<file path="config.mk">
export PLATFORM = ihp-sg13g2
export DESIGN_NAME = i2s_rx_tdm
export DESIGN_NICKNAME = d
export VERILOG_FILES = /design/src/rtl/i2s_pkg.sv /design/src/rtl/i2s_sample_fifo.sv /design/src/rtl/i2s_rx_tdm.sv
export SDC_FILE = /design/constraint.sdc
export NUM_CORES = 1
export LEC_CHECK = 0
export BUFFER_PORTS_ARGS = -buffer_cell sg13g2_buf_2
export CORE_AREA = 18 18 240 243
export CTS_BUF_LIST = sg13g2_buf_4 sg13g2_buf_8 sg13g2_buf_16
export CTS_CLUSTER_DIAMETER = 150
export DETAILED_ROUTE_END_ITERATION = 6
export DIE_AREA = 0 0 258 261
export PLACE_DENSITY_LB_ADDON = 0.05
export SYNTH_ARGS = -nofsm -noshare
export SYNTH_HDL_FRONTEND = slang
export SYNTH_SLANG_ARGS = --single-unit
</file>
<file path="constraint.sdc">
create_clock -name BCLK -period 3.05 [get_ports BCLK]
set_input_delay 0.305 -clock BCLK [delete_from_list [all_inputs] [get_ports BCLK]]
set_output_delay 0.305 -clock BCLK [all_outputs]
set_load 0.02 [all_outputs]
</file>
<file path="src/rtl/i2s_pkg.sv">
// Shared definitions for the I2S / TDM receive path: serial alignment modes,
// sync FSM encodings and a constant clog2 for parameter sizing.
package i2s_pkg;

  localparam logic MODE_I2S = 1'b0;
  localparam logic MODE_LJ  = 1'b1;

  typedef enum logic {
    ST_HUNT    = 1'b0,
    ST_CAPTURE = 1'b1
  } sync_state_e;

  function automatic int clog2(input int value);
    int r;
    r = 0;
    while ((1 << r) < value) r++;
    return r;
  endfunction

endpackage

</file>
<file path="src/rtl/i2s_sample_fifo.sv">
// Synchronous FIFO for tagged sample words. The head entry is held in a register
// so the read port stays stable (and keeps its last value) when the FIFO runs empty.
module i2s_sample_fifo
  import i2s_pkg::*;
#(
  parameter int WIDTH = 25,
  parameter int DEPTH = 8
) (
  input  logic             clk_i,
  input  logic             rst_i,
  input  logic             push_i,
  input  logic [WIDTH-1:0] wdata_i,
  input  logic             pop_i,
  output logic [WIDTH-1:0] rdata_o,
  output logic             empty_o,
  output logic             full_o
);

  localparam int PW = (clog2(DEPTH) < 1) ? 1 : clog2(DEPTH);
  localparam int CW = PW + 1;
  localparam logic [CW-1:0] DEPTH_C = CW'(DEPTH);

  if ((DEPTH < 2) || ((DEPTH & (DEPTH - 1)) != 0)) begin : g_bad_depth
    $error("i2s_sample_fifo: DEPTH must be a power of two >= 2");
  end

  logic [WIDTH-1:0] mem_q [DEPTH];
  logic [WIDTH-1:0] head_q;
  logic [PW-1:0]    wr_q, rd_q, rd_d;
  logic [CW-1:0]    cnt_q, cnt_d;
  logic             wr_s, rd_s;

  always_comb begin
    rd_s = pop_i & (cnt_q != '0);
    wr_s = push_i & ((cnt_q != DEPTH_C) | rd_s);
    rd_d = rd_s ? rd_q + PW'(1) : rd_q;
    case ({wr_s, rd_s})
      2'b10:   cnt_d = cnt_q + CW'(1);
      2'b01:   cnt_d = cnt_q - CW'(1);
      default: cnt_d = cnt_q;
    endcase
  end

  always_ff @(posedge clk_i) begin
    if (wr_s) mem_q[wr_q] <= wdata_i;
  end

  // A word written into an empty (or just-emptied) FIFO goes straight to the head.
  always_ff @(posedge clk_i) begin
    if (rst_i) begin
      wr_q   <= '0;
      rd_q   <= '0;
      cnt_q  <= '0;
      head_q <= '0;
    end else begin
      wr_q  <= wr_s ? wr_q + PW'(1) : wr_q;
      rd_q  <= rd_d;
      cnt_q <= cnt_d;
      if (wr_s && ((cnt_q == '0) || ((cnt_q == CW'(1)) && rd_s))) begin
        head_q <= wdata_i;
      end else if (cnt_d != '0) begin
        head_q <= mem_q[rd_d];
      end
    end
  end

  assign rdata_o = head_q;
  assign empty_o = (cnt_q == '0);
  assign full_o  = (cnt_q == DEPTH_C);

endmodule

</file>
<file path="src/rtl/i2s_rx_tdm.sv">
// I2S / left-justified receiver with stereo or TDM framing; deserialised words are
// tagged with their slot index and queued for a VALID/READY consumer.
module i2s_rx_tdm
  import i2s_pkg::*;
#(
  parameter  int SAMPLE_WIDTH = 24,
  parameter  int SLOT_WIDTH   = 32,
  parameter  int NUM_CHANNELS = 2,
  parameter  int FIFO_DEPTH   = 8,
  localparam int CH_W = (clog2(NUM_CHANNELS) < 1) ? 1 : clog2(NUM_CHANNELS)
) (
  input  logic                    BCLK,
  input  logic                    RST,
  input  logic                    LRCLK,
  input  logic                    SDATA,
  input  logic                    MODE,
  output logic [SAMPLE_WIDTH-1:0] SAMPLE_DATA,
  output logic [CH_W-1:0]         SAMPLE_CHANNEL,
  output logic                    SAMPLE_VALID,
  input  logic                    SAMPLE_READY,
  output logic                    SYNCED,
  output logic                    OVERFLOW,
  output logic                    FRAME_ERROR,
  input  logic                    ERR_CLEAR
);

  if (SLOT_WIDTH < SAMPLE_WIDTH) begin : g_bad_slot
    $error("i2s_rx_tdm: SLOT_WIDTH must be >= SAMPLE_WIDTH");
  end

  localparam int CNT_W = clog2(SLOT_WIDTH + 1);
  localparam logic [CNT_W-1:0] SAMPLE_CNT_C  = CNT_W'(SAMPLE_WIDTH);
  localparam logic [CNT_W-1:0] SAMPLE_LAST_C = CNT_W'(SAMPLE_WIDTH - 1);
  localparam logic [CNT_W-1:0] SLOT_LAST_C   = CNT_W'(SLOT_WIDTH - 1);
  localparam logic [CH_W-1:0]  LAST_CH_C     = CH_W'(NUM_CHANNELS - 1);
  localparam bit               STEREO_C      = (NUM_CHANNELS == 2);

  sync_state_e             state_q;
  logic                    lr_d_q, lr_ok_q, edge_q, idle_q, done_q;
  logic                    overflow_q, frame_err_q;
  logic [CNT_W-1:0]        bit_cnt_q;
  logic [CH_W-1:0]         slot_q, done_ch_q;
  logic [SAMPLE_WIDTH-1:0] shift_q;

  logic                    edge_s, start_raw_s, rise_s, start_s, early_s;
  logic                    pop_s, drop_s, empty_s, full_s;
  logic [CH_W-1:0]         start_ch_s;
  logic [SAMPLE_WIDTH-1:0] shift_d;
  logic [CH_W+SAMPLE_WIDTH-1:0] head_s;

  // lr_ok_q masks the first cycle after reset so a high LRCLK is not seen as an edge.
  always_comb begin
    edge_s      = lr_ok_q & (LRCLK ^ lr_d_q);
    start_raw_s = (MODE == MODE_LJ) ? edge_s : edge_q;
    rise_s      = (MODE == MODE_LJ) ? LRCLK : lr_d_q;
    start_s     = STEREO_C ? start_raw_s : (start_raw_s & rise_s);
    start_ch_s  = (STEREO_C && rise_s) ? CH_W'(1) : '0;
    early_s     = start_s & (state_q == ST_CAPTURE) & ~idle_q & (bit_cnt_q < SAMPLE_CNT_C);
    shift_d     = SAMPLE_WIDTH'({shift_q, SDATA});
    pop_s       = ~empty_s & SAMPLE_READY;
    drop_s      = done_q & full_s & ~pop_s;
  end

  always_ff @(posedge BCLK) begin
    if (RST) begin
      state_q     <= ST_HUNT;
      lr_d_q      <= 1'b0;
      lr_ok_q     <= 1'b0;
      edge_q      <= 1'b0;
      idle_q      <= 1'b0;
      done_q      <= 1'b0;
      overflow_q  <= 1'b0;
      frame_err_q <= 1'b0;
      bit_cnt_q   <= '0;
      slot_q      <= '0;
      done_ch_q   <= '0;
      shift_q     <= '0;
    end else begin
      lr_d_q      <= LRCLK;
      lr_ok_q     <= 1'b1;
      edge_q      <= edge_s;
      done_q      <= 1'b0;
      overflow_q  <= drop_s | (overflow_q & ~ERR_CLEAR);
      frame_err_q <= early_s | (frame_err_q & ~ERR_CLEAR);
      if (start_s) begin
        state_q   <= ST_CAPTURE;
        slot_q    <= start_ch_s;
        done_ch_q <= start_ch_s;
        shift_q   <= shift_d;
        bit_cnt_q <= CNT_W'(1);
        idle_q    <= 1'b0;
        done_q    <= (SAMPLE_WIDTH == 1);
      end else if ((state_q == ST_CAPTURE) && !idle_q) begin
        if (bit_cnt_q < SAMPLE_CNT_C) shift_q <= shift_d;
        if (bit_cnt_q == SAMPLE_LAST_C) begin
          done_q    <= 1'b1;
          done_ch_q <= slot_q;
        end
        // Stereo waits for the next LRCLK edge; TDM walks the slots, then idles to frame end.
        if (bit_cnt_q == SLOT_LAST_C) begin
          bit_cnt_q <= '0;
          if (STEREO_C || (slot_q == LAST_CH_C)) idle_q <= 1'b1;
          else slot_q <= slot_q + CH_W'(1);
        end else begin
          bit_cnt_q <= bit_cnt_q + CNT_W'(1);
        end
      end
    end
  end

  i2s_sample_fifo #(
    .WIDTH(CH_W + SAMPLE_WIDTH),
    .DEPTH(FIFO_DEPTH)
  ) u_fifo (
    .clk_i  (BCLK),
    .rst_i  (RST),
    .push_i (done_q),
    .wdata_i({done_ch_q, shift_q}),
    .pop_i  (pop_s),
    .rdata_o(head_s),
    .empty_o(empty_s),
    .full_o (full_s)
  );

  assign SAMPLE_DATA    = head_s[SAMPLE_WIDTH-1:0];
  assign SAMPLE_CHANNEL = head_s[CH_W+SAMPLE_WIDTH-1 -: CH_W];
  assign SAMPLE_VALID   = ~empty_s;
  assign SYNCED         = (state_q == ST_CAPTURE);
  assign OVERFLOW       = overflow_q;
  assign FRAME_ERROR    = frame_err_q;

endmodule

</file>
==> impl_summary.txt, run 1 <==
----------------------------------------------------
[Clock tree]
  TritonCTS clock tree ... built
  Count of hold-fix buffers inserted at cts ... 0
  Post-CTS setup buffer count ... 0
  CTS Sinks ... 275
  Clock tree buffer depth ... 3
  Clock tree root buffer cell ... sg13g2_buf_8
  # resized after CTS ... 0
  H-tree level count ... 3
  Number of buffers added by the clock tree synthesis step ... 44
  Later-pin clock latency in the skew report ... 310 ps
  Clock transition at the register clock pins on the worst setup and hold paths after CTS ... 30 ps

[Floorplanning]
  I/O pin total ... 36
  Placement Rows ... 59
  DIE HEIGHT ... 261 um
  Full die area ... 67300 sq um
  Starting density of the core ... 55.8%
  Core outline area ... 49500 sq um
  Tap cells ... 0
  Horizontal extent of the die ... 258 um

[Synth]
  Syn_area_per_cell ... 22.2 sq um
  Area share of the leading cell type in the synthesized netlist ... 48.8%
  Netlist area before placement ... 27600 sq um
  Main synth FF type ... sg13g2_dfrbpq_1
  Cell taking the most area after synthesis ... sg13g2_dfrbpq_1
  Number of warnings printed during yosys synthesis ... 1
  Synth cell types ... 41
  Biggest area contributors in the synthesized netlist ... sg13g2_dfrbpq_1, sg13g2_mux2_1, sg13g2_mux4_1, sg13g2_buf_16, sg13g2_buf_8
  Number of cells produced by synthesis ... 1245
  Seq/Total Area, Yosys ... 48.8%
  Flops & latches, synth ... 275

[Placement]
  Port-buffer cells ... 35
  Cell count after placement ... 1578
  Worst setup slack before clock tree synthesis ... 977 ps
  Placer Congestion ... 0.449
  Half-perimeter wire length after placement ... 37700 um

[Timing]
  Final critical path time including I/O delays and setup ... 2080 ps
  Fraction of the cycle the final worst path needs ... 68.4%
  Final setup viols ... 0
  Final number of max-transition violations ... 0
  Final clock skew ... 7.94 ps
  Tightest hold margin ... 177 ps
  Fin. Hold Viols ... 0
  Transition time at the pin with the least slew margin ... 632 ps
  Final TNS setup ... 0 ps
  Max Clock Freq ... 0.480 GHz
  Pins over their fanout limit ... 0
  Max-Slew Margin vs Limit ... 74.8%
  Min setup slack post-route ... 965 ps
  Setup repair after global routing missed its margin ... no

[Final layout]
  Area of the multi-input gates ... 11600 sq um
  Area added between synthesis and finish ... 11.6%
  Non-filler instance count after layout ... 1628
  Antenna diode count ... 0
  Utilization of the core after routing ... 62.3%
  Fin nets ... 1631
  Share of layout cells above drive strength 1 ... 7.00%
  Count of filler cells inserted in the layout ... 2412
  Seq. cell area ... 13500 sq um

[Global route]
  Via count of the first global-routing pass ... 10600
  Maximum number of pins on one net before global-route repair ... 9
  Global routing usage on Metal2 ... 23.6%
  Remaining Overflow, GRT ... 0
  Metal3 demand-to-capacity share in global routing ... 16.1%
  Initial antenna violation count ... 0
  Peak-usage layer in the global routing report ... Metal2
  Wire length of the first global-routing pass ... 77300 um
  Total global routing track utilization ... 9.82%
  Metal4 usage in global routing ... 0.158%

[Worst hold path]
  Worst Hold Class ... in2reg

[Worst setup path]
  Slowest CP cell ... sg13g2_nor4_2
  Kind of critical path ... reg2reg
  CP required ... 3220 ps
  Critical path startpoint category ... flop
  Maximum net fanout on the critical path ... 8
  Worst Setup End Kind ... flop
  Data arrival time of the critical path ... 2250 ps
  Kind of cell with the highest combined delay on the critical path ... buffers and inverters
  Slowest cell delay on critical path ... 300 ps
  Most used cell, CP ... sg13g2_buf_1
  List of cells traversed by the critical path ... nor4_2, buf_1, buf_1, buf_1, buf_1, nor3_1, mux4_1, or4_1, o21ai_1
  Buf/Inv on CP ... 4

[Drt]
  Via count ... 10100
  Avg WL per Cell ... 31.1 um
  Total DRC errors in the routed layout ... 0
  Drt initial violations ... 526
  Total wire length after detailed routing ... 50600 um
  Number of detailed-routing iterations run before antenna repair ... 4
  Vias per cell ... 6.19
  Residual antenna-violating net count after detailed routing ... 0

[Flow run]
  Maximum Capacitance Violations ... 0

[Outcome]
  Status ... complete, no violations

[Pwr]
  Peak ir drop on the vdd network ... 0.00496 V
  Static power due to leakage ... 1350 nW
  Power density cells ... 283 nW/um^2

----------------------------------------------------
==> where the power goes <==
part / switching [mW] / total (mW) / internal [mW]
registers: 0.0153 / 4.94 / 4.92
clock network: 1.09 / 3.25 / 2.16
logic: 0.345 / 0.542 / 0.197
total: 1.45 / 8.73 / 7.28
==> cells in the final DEF, fill, tap and decap left out, types with 2 or more instances in the layout <==
cell,synthesis,layout
sg13g2_and2_1,26,26
sg13g2_inv_1,11,11
sg13g2_and3_1,3,3
sg13g2_nand4_1,2,2
sg13g2_xor2_1,6,6
sg13g2_buf_2,31,37
sg13g2_nand2b_1,32,32
sg13g2_nor4_2,6,6
sg13g2_buf_16,19,41
sg13g2_dfrbpq_1,275,275
sg13g2_nand3_1,13,13
sg13g2_a21o_1,27,27
sg13g2_nor3_2,12,12
sg13g2_nor2_1,43,43
sg13g2_or4_1,25,25
sg13g2_mux2_1,323,323
sg13g2_buf_1,50,168
sg13g2_nor3_1,40,40
sg13g2_nor2b_2,2,2
sg13g2_a21oi_1,62,62
sg13g2_a22oi_1,27,27
sg13g2_xnor2_1,5,5
sg13g2_nand2_1,10,10
sg13g2_o21ai_1,30,30
sg13g2_a221oi_1,25,25
sg13g2_buf_8,26,9
sg13g2_mux4_1,24,24
sg13g2_tiehi,1,275
sg13g2_nor4_1,26,26
sg13g2_nor2_2,2,2
sg13g2_nand3b_1,6,6
sg13g2_or2_1,27,27
==> cell families (layout without fill, tap and decap cells) <==
family	Yosys count	count (layout)	share of synthesized area, %
compound gates	171	171	6.64
other cells	1	275	0.0263
mux	347	347	24.5
buf+inv	159	268	9.04
xor+xnor	11	11	0.578
flops	275	275	48.8
simple gates	281	281	10.4
==> Yosys cell counts, types with 2 or more instances <==
library cell / n
sg13g2_mux2_1: 323
sg13g2_dfrbpq_1: 275
sg13g2_a21oi_1: 62
sg13g2_buf_1: 50
sg13g2_nor2_1: 43
sg13g2_nor3_1: 40
sg13g2_nand2b_1: 32
sg13g2_buf_2: 31
sg13g2_o21ai_1: 30
sg13g2_a21o_1: 27
sg13g2_a22oi_1: 27
sg13g2_or2_1: 27
sg13g2_and2_1: 26
sg13g2_buf_8: 26
sg13g2_nor4_1: 26
sg13g2_a221oi_1: 25
sg13g2_or4_1: 25
sg13g2_mux4_1: 24
sg13g2_buf_4: 20
sg13g2_buf_16: 19
sg13g2_nand3_1: 13
sg13g2_nor3_2: 12
sg13g2_inv_1: 11
sg13g2_nand2_1: 10
sg13g2_nand3b_1: 6
sg13g2_nor4_2: 6
sg13g2_xor2_1: 6
sg13g2_xnor2_1: 5
sg13g2_and3_1: 3
sg13g2_nand4_1: 2
sg13g2_nor2_2: 2
sg13g2_nor2b_2: 2
==> final cells by class <==
| type | instances | share of cell area (%) |
|---|---|---|
| multi-input combinational | 810 | 37.8 |
| timing repair buffer | 205 | 5.05 |
| sequential | 275 | 43.7 |
| inverter | 13 | 0.277 |
| clock buffer | 50 | 6.72 |
| tie | 275 | 6.48 |
==> through the flow <==
step / cell area, sq um / power [mW]
after floorplan: 29600 / 5.48
after global placement: 28700 / 5.50
after detailed placement: 28700 / 5.51
after CTS: 30800 / 8.75
after global routing: 30800 / 8.94
final: 30800 / 8.73
==> routing by layer <==
metal | vias up | wire length, um
Metal2 | 4649 | 27000
Metal5 | - | 49
Metal4 | 3 | 1180
Metal1 | 5253 | -
Metal3 | 167 | 22400
==> path summary, 6_finish.rpt <==
check	slack [ps]	startpoint	depth (start not counted)	to
worst min register to register	280	lr_ok_q	1	edge_q
worst max register to register	970	u_fifo.cnt_q[1]	9	u_fifo.rdata_o[12]
worst min-delay path	180	LRCLK	2	lr_d_q
worst max-delay path	970	u_fifo.cnt_q[1]	9	u_fifo.rdata_o[12]
==> worst reg2reg max path, delay by kind of cell, from the launching register on <==
| kind | cells | stage delay, ps |
|---|---|---|
| AOI/OAI and AO/OA | 1 | 50 |
| DFF | 1 | 250 |
| buffers and inverters | 4 | 870 |
| muxes | 1 | 190 |
| and+or+nand+nor | 3 | 590 |
==> state kept, by name, summed over array words and instances (netlist names) <==
register        flops
FRAME_ERROR         1
SYNCED              1
u_fifo.rdata_o     25
lr_ok_q             1
bit_cnt_q           6
u_fifo.wr_q         3
OVERFLOW            1
u_fifo.cnt_q        4
slot_q              1
shift_q            24
lr_d_q              1
idle_q              1
done_q              1
u_fifo.mem_q      200
edge_q              1
u_fifo.rd_q         3
done_ch_q           1
(Power assumes the default switching activity.)
==> run 2, diff against run 1 <==
--- a/config.mk
+++ b/config.mk
@@ -5,12 +5,13 @@
 export SDC_FILE = /design/constraint.sdc
 export NUM_CORES = 1
 export LEC_CHECK = 0
+export ABC_AREA = 1
 export BUFFER_PORTS_ARGS = -buffer_cell sg13g2_buf_2
-export CORE_AREA = 18 18 240 243
+export CORE_AREA = 18 18 224 227
 export CTS_BUF_LIST = sg13g2_buf_4 sg13g2_buf_8 sg13g2_buf_16
 export CTS_CLUSTER_DIAMETER = 150
 export DETAILED_ROUTE_END_ITERATION = 6
-export DIE_AREA = 0 0 258 261
+export DIE_AREA = 0 0 242 245
 export PLACE_DENSITY_LB_ADDON = 0.05
 export SYNTH_ARGS = -nofsm -noshare
 export SYNTH_HDL_FRONTEND = slang
==> constraint.sdc (replaced) <==
create_clock -name BCLK -period 1.96 [get_ports BCLK]
set_input_delay 0.196 -clock BCLK [delete_from_list [all_inputs] [get_ports BCLK]]
set_output_delay 0.196 -clock BCLK [all_outputs]
set_load 0.02 [all_outputs]
==> run 2 against run 1 <==
  * Critical path depth is 2 higher
  * Global-route usage is 0.49 points higher
  * Synthesized cell count is 21% higher
  * Area after synthesis is 14% lower
  * Highest routed layer is now Metal4
==> impl_summary.txt, run 2 <==
----------------------------------------------------
[Outcome]
  Status ... complete, no violations

[Synth]
  Seq/Total Area, Yosys ... 56.4%
  Area share of the leading cell type in the synthesized netlist ... 56.4%
  Main synth FF type ... sg13g2_dfrbpq_1
  Syn_area_per_cell ... 15.9 sq um
  Cell taking the most area after synthesis ... sg13g2_dfrbpq_1
  Number of cells produced by synthesis ... 1505
  Most common cell in the netlist ... sg13g2_dfrbpq_1
  Top cell types by occurrence after synthesis ... sg13g2_dfrbpq_1, sg13g2_o21ai_1, sg13g2_nand2_1
  Synth cell types ... 21
  Flops & latches, synth ... 275
  Biggest area contributors in the synthesized netlist ... sg13g2_dfrbpq_1, sg13g2_o21ai_1, sg13g2_nand3_1, sg13g2_nand2_1, sg13g2_nand2b_1
  Netlist area before placement ... 23900 sq um
  Number of warnings printed during yosys synthesis ... 1

[Worst setup path]
  CP required ... 2140 ps
  Worst Setup End Kind ... flop
  Data arrival time of the critical path ... 2030 ps
  Maximum net fanout on the critical path ... 8
  Kind of critical path ... reg2reg
  Critical path startpoint category ... flop

[Clock tree]
  H-tree level count ... 3
  CTS Sinks ... 275
  Clock tree buffer depth ... 3
  Clock tree root buffer cell ... sg13g2_buf_8
  TritonCTS clock tree ... built
  Number of buffers added by the clock tree synthesis step ... 44
  Later-pin clock latency in the skew report ... 310 ps
  Count of hold-fix buffers inserted at cts ... 0
  Clock transition at the register clock pins on the worst setup and hold paths after CTS ... 30 ps

[Final layout]
  Share of layout cells above drive strength 1 ... 6.38%
  Area added between synthesis and finish ... 21.3%
  Seq. cell area ... 13500 sq um
  Fin nets ... 1962
  Max FFs per register ... 200
  Area of the multi-input gates ... 8940 sq um
  Commonest cells after routing, fill and taps aside ... sg13g2_dfrbpq_1, sg13g2_tiehi, sg13g2_o21ai_1
  Count of filler cells inserted in the layout ... 2137
  Non-filler instance count after layout ... 1959
  Antenna diode count ... 0
  Register containing the most flip-flops in the final layout ... u_fifo.mem_q

[Drt]
  Vias per cell ... 5.62
  Avg WL per Cell ... 23.7 um
  Drt initial violations ... 606
  Total DRC errors in the routed layout ... 0
  Via count ... 11000
  Number of detailed-routing iterations run before antenna repair ... 4
  Residual antenna-violating net count after detailed routing ... 0
  Total wire length after detailed routing ... 46500 um

[Placement]
  Placer Congestion ... 0.456
  Port-buffer cells ... 35
  Half-perimeter wire length after placement ... 34800 um
  Cell count after placement ... 1907
  Worst setup slack before clock tree synthesis ... 136 ps

[Pwr]
  Peak ir drop on the vdd network ... 0.00910 V
  Static power due to leakage ... 1010 nW
  Total design power ... 15.8 mW
  Power density cells ... 547 nW/um^2

[Global route]
  Remaining Overflow, GRT ... 0
  Via count of the first global-routing pass ... 11300
  Initial antenna violation count ... 0
  Wire length of the first global-routing pass ... 73400 um
  Total global routing track utilization ... 10.3%
  Maximum number of pins on one net before global-route repair ... 9

[Floorplanning]
  Horizontal extent of the die ... 242 um
  I/O pin total ... 36
  DIE HEIGHT ... 245 um
  Core outline area ... 42700 sq um
  Starting density of the core ... 55.9%
  Placement Rows ... 55
  Tap cells ... 0
  Full die area ... 59300 sq um

[Timing]
  Fraction of the cycle the final worst path needs ... 94.6%
  Min setup slack post-route ... 106 ps
  Final clock skew ... 12.8 ps
  Pins over their fanout limit ... 0
  Max Clock Freq ... 0.539 GHz
  Transition time at the pin with the least slew margin ... 332 ps
  Final TNS setup ... 0 ps
  Final number of max-transition violations ... 0
  Fin. Hold Viols ... 0
  Final critical path time including I/O delays and setup ... 1850 ps
  Max-Slew Margin vs Limit ... 86.7%
  Final setup viols ... 0

[Worst hold path]
  Worst Hold Class ... in2reg

[Flow run]
  Maximum Capacitance Violations ... 0

----------------------------------------------------
[run 2: final timing paths]
check	from	slack (ps)	cells after the start	end
hold reg to reg	u_fifo.mem_q[0][17]	280	2	u_fifo.mem_q[0][17]
setup reg to reg	u_fifo.cnt_q[0]	110	11	u_fifo.rdata_o[13]
setup / recovery	u_fifo.cnt_q[0]	110	11	u_fifo.rdata_o[13]
hold / removal	RST	60	2	SYNCED
[run 2: cell type report]
cell class                 instances  share of cell area, %
multi-input combinational       1035                   30.9
tie                              275                   6.89
inverter                          76                   1.43
clock buffer                      50                   7.16
sequential                       275                   46.5
timing repair buffer             248                   7.11
[run 2: timing repair]
action / 4_1_cts / 5_1_grt
resized for setup: 0 / 4
endpoints found under the setup margin: 0 / 18
setup buffers: 0 / 2
[run 2: metrics by stage]
stage	cell area, sq um	hold WS (ps)	utilization (%)
finish	28900	62.1	67.8
global route	28900	39.0	67.8
CTS	28900	40.6	67.7
detailed placement	26800	278	62.9
global placement	26800	275	62.9
floorplan	25900	266	-
[run 2: per-layer routing]
metal   vias up  wire (um)  GRT usage [%]  part of all wire, %
Metal3      201      20300           16.6                   44
Metal4        0       1130         0.0870                  2.4
Metal1     5837          -              -                    -
Metal5        -          0              0                    0
Metal2     4972      25100           25.3                   54
[run 2: critical path: stages, from the launching register on]
cell and delay (ps):
sg13g2_dfrbpq_1 220, sg13g2_nor2_2 110, sg13g2_nand3_1 200, sg13g2_nand2_2 100, sg13g2_nor2b_2 150, sg13g2_nand3_1 100, sg13g2_xnor2_1 150, sg13g2_nor2_2 140
sg13g2_nand2_2 210, sg13g2_buf_2 200, sg13g2_o21ai_1 110, sg13g2_a21oi_1 50
[run 2: logic make-up (layout without fill, tap and decap cells)]
kind of cell,count (synthesis),after routing,synth area share [%]
other cells,1,275,0.0304
buf+inv,194,374,6.10
compound gates,342,342,13.0
flops,275,275,56.4
xor+xnor,6,6,0.365
simple gates,687,687,24.1
[run 2: report_power, final]
part,internal (mW),switching [mW]
clock,3.36,1.69
sequential,8.05,0.128
combinational,0.885,1.71
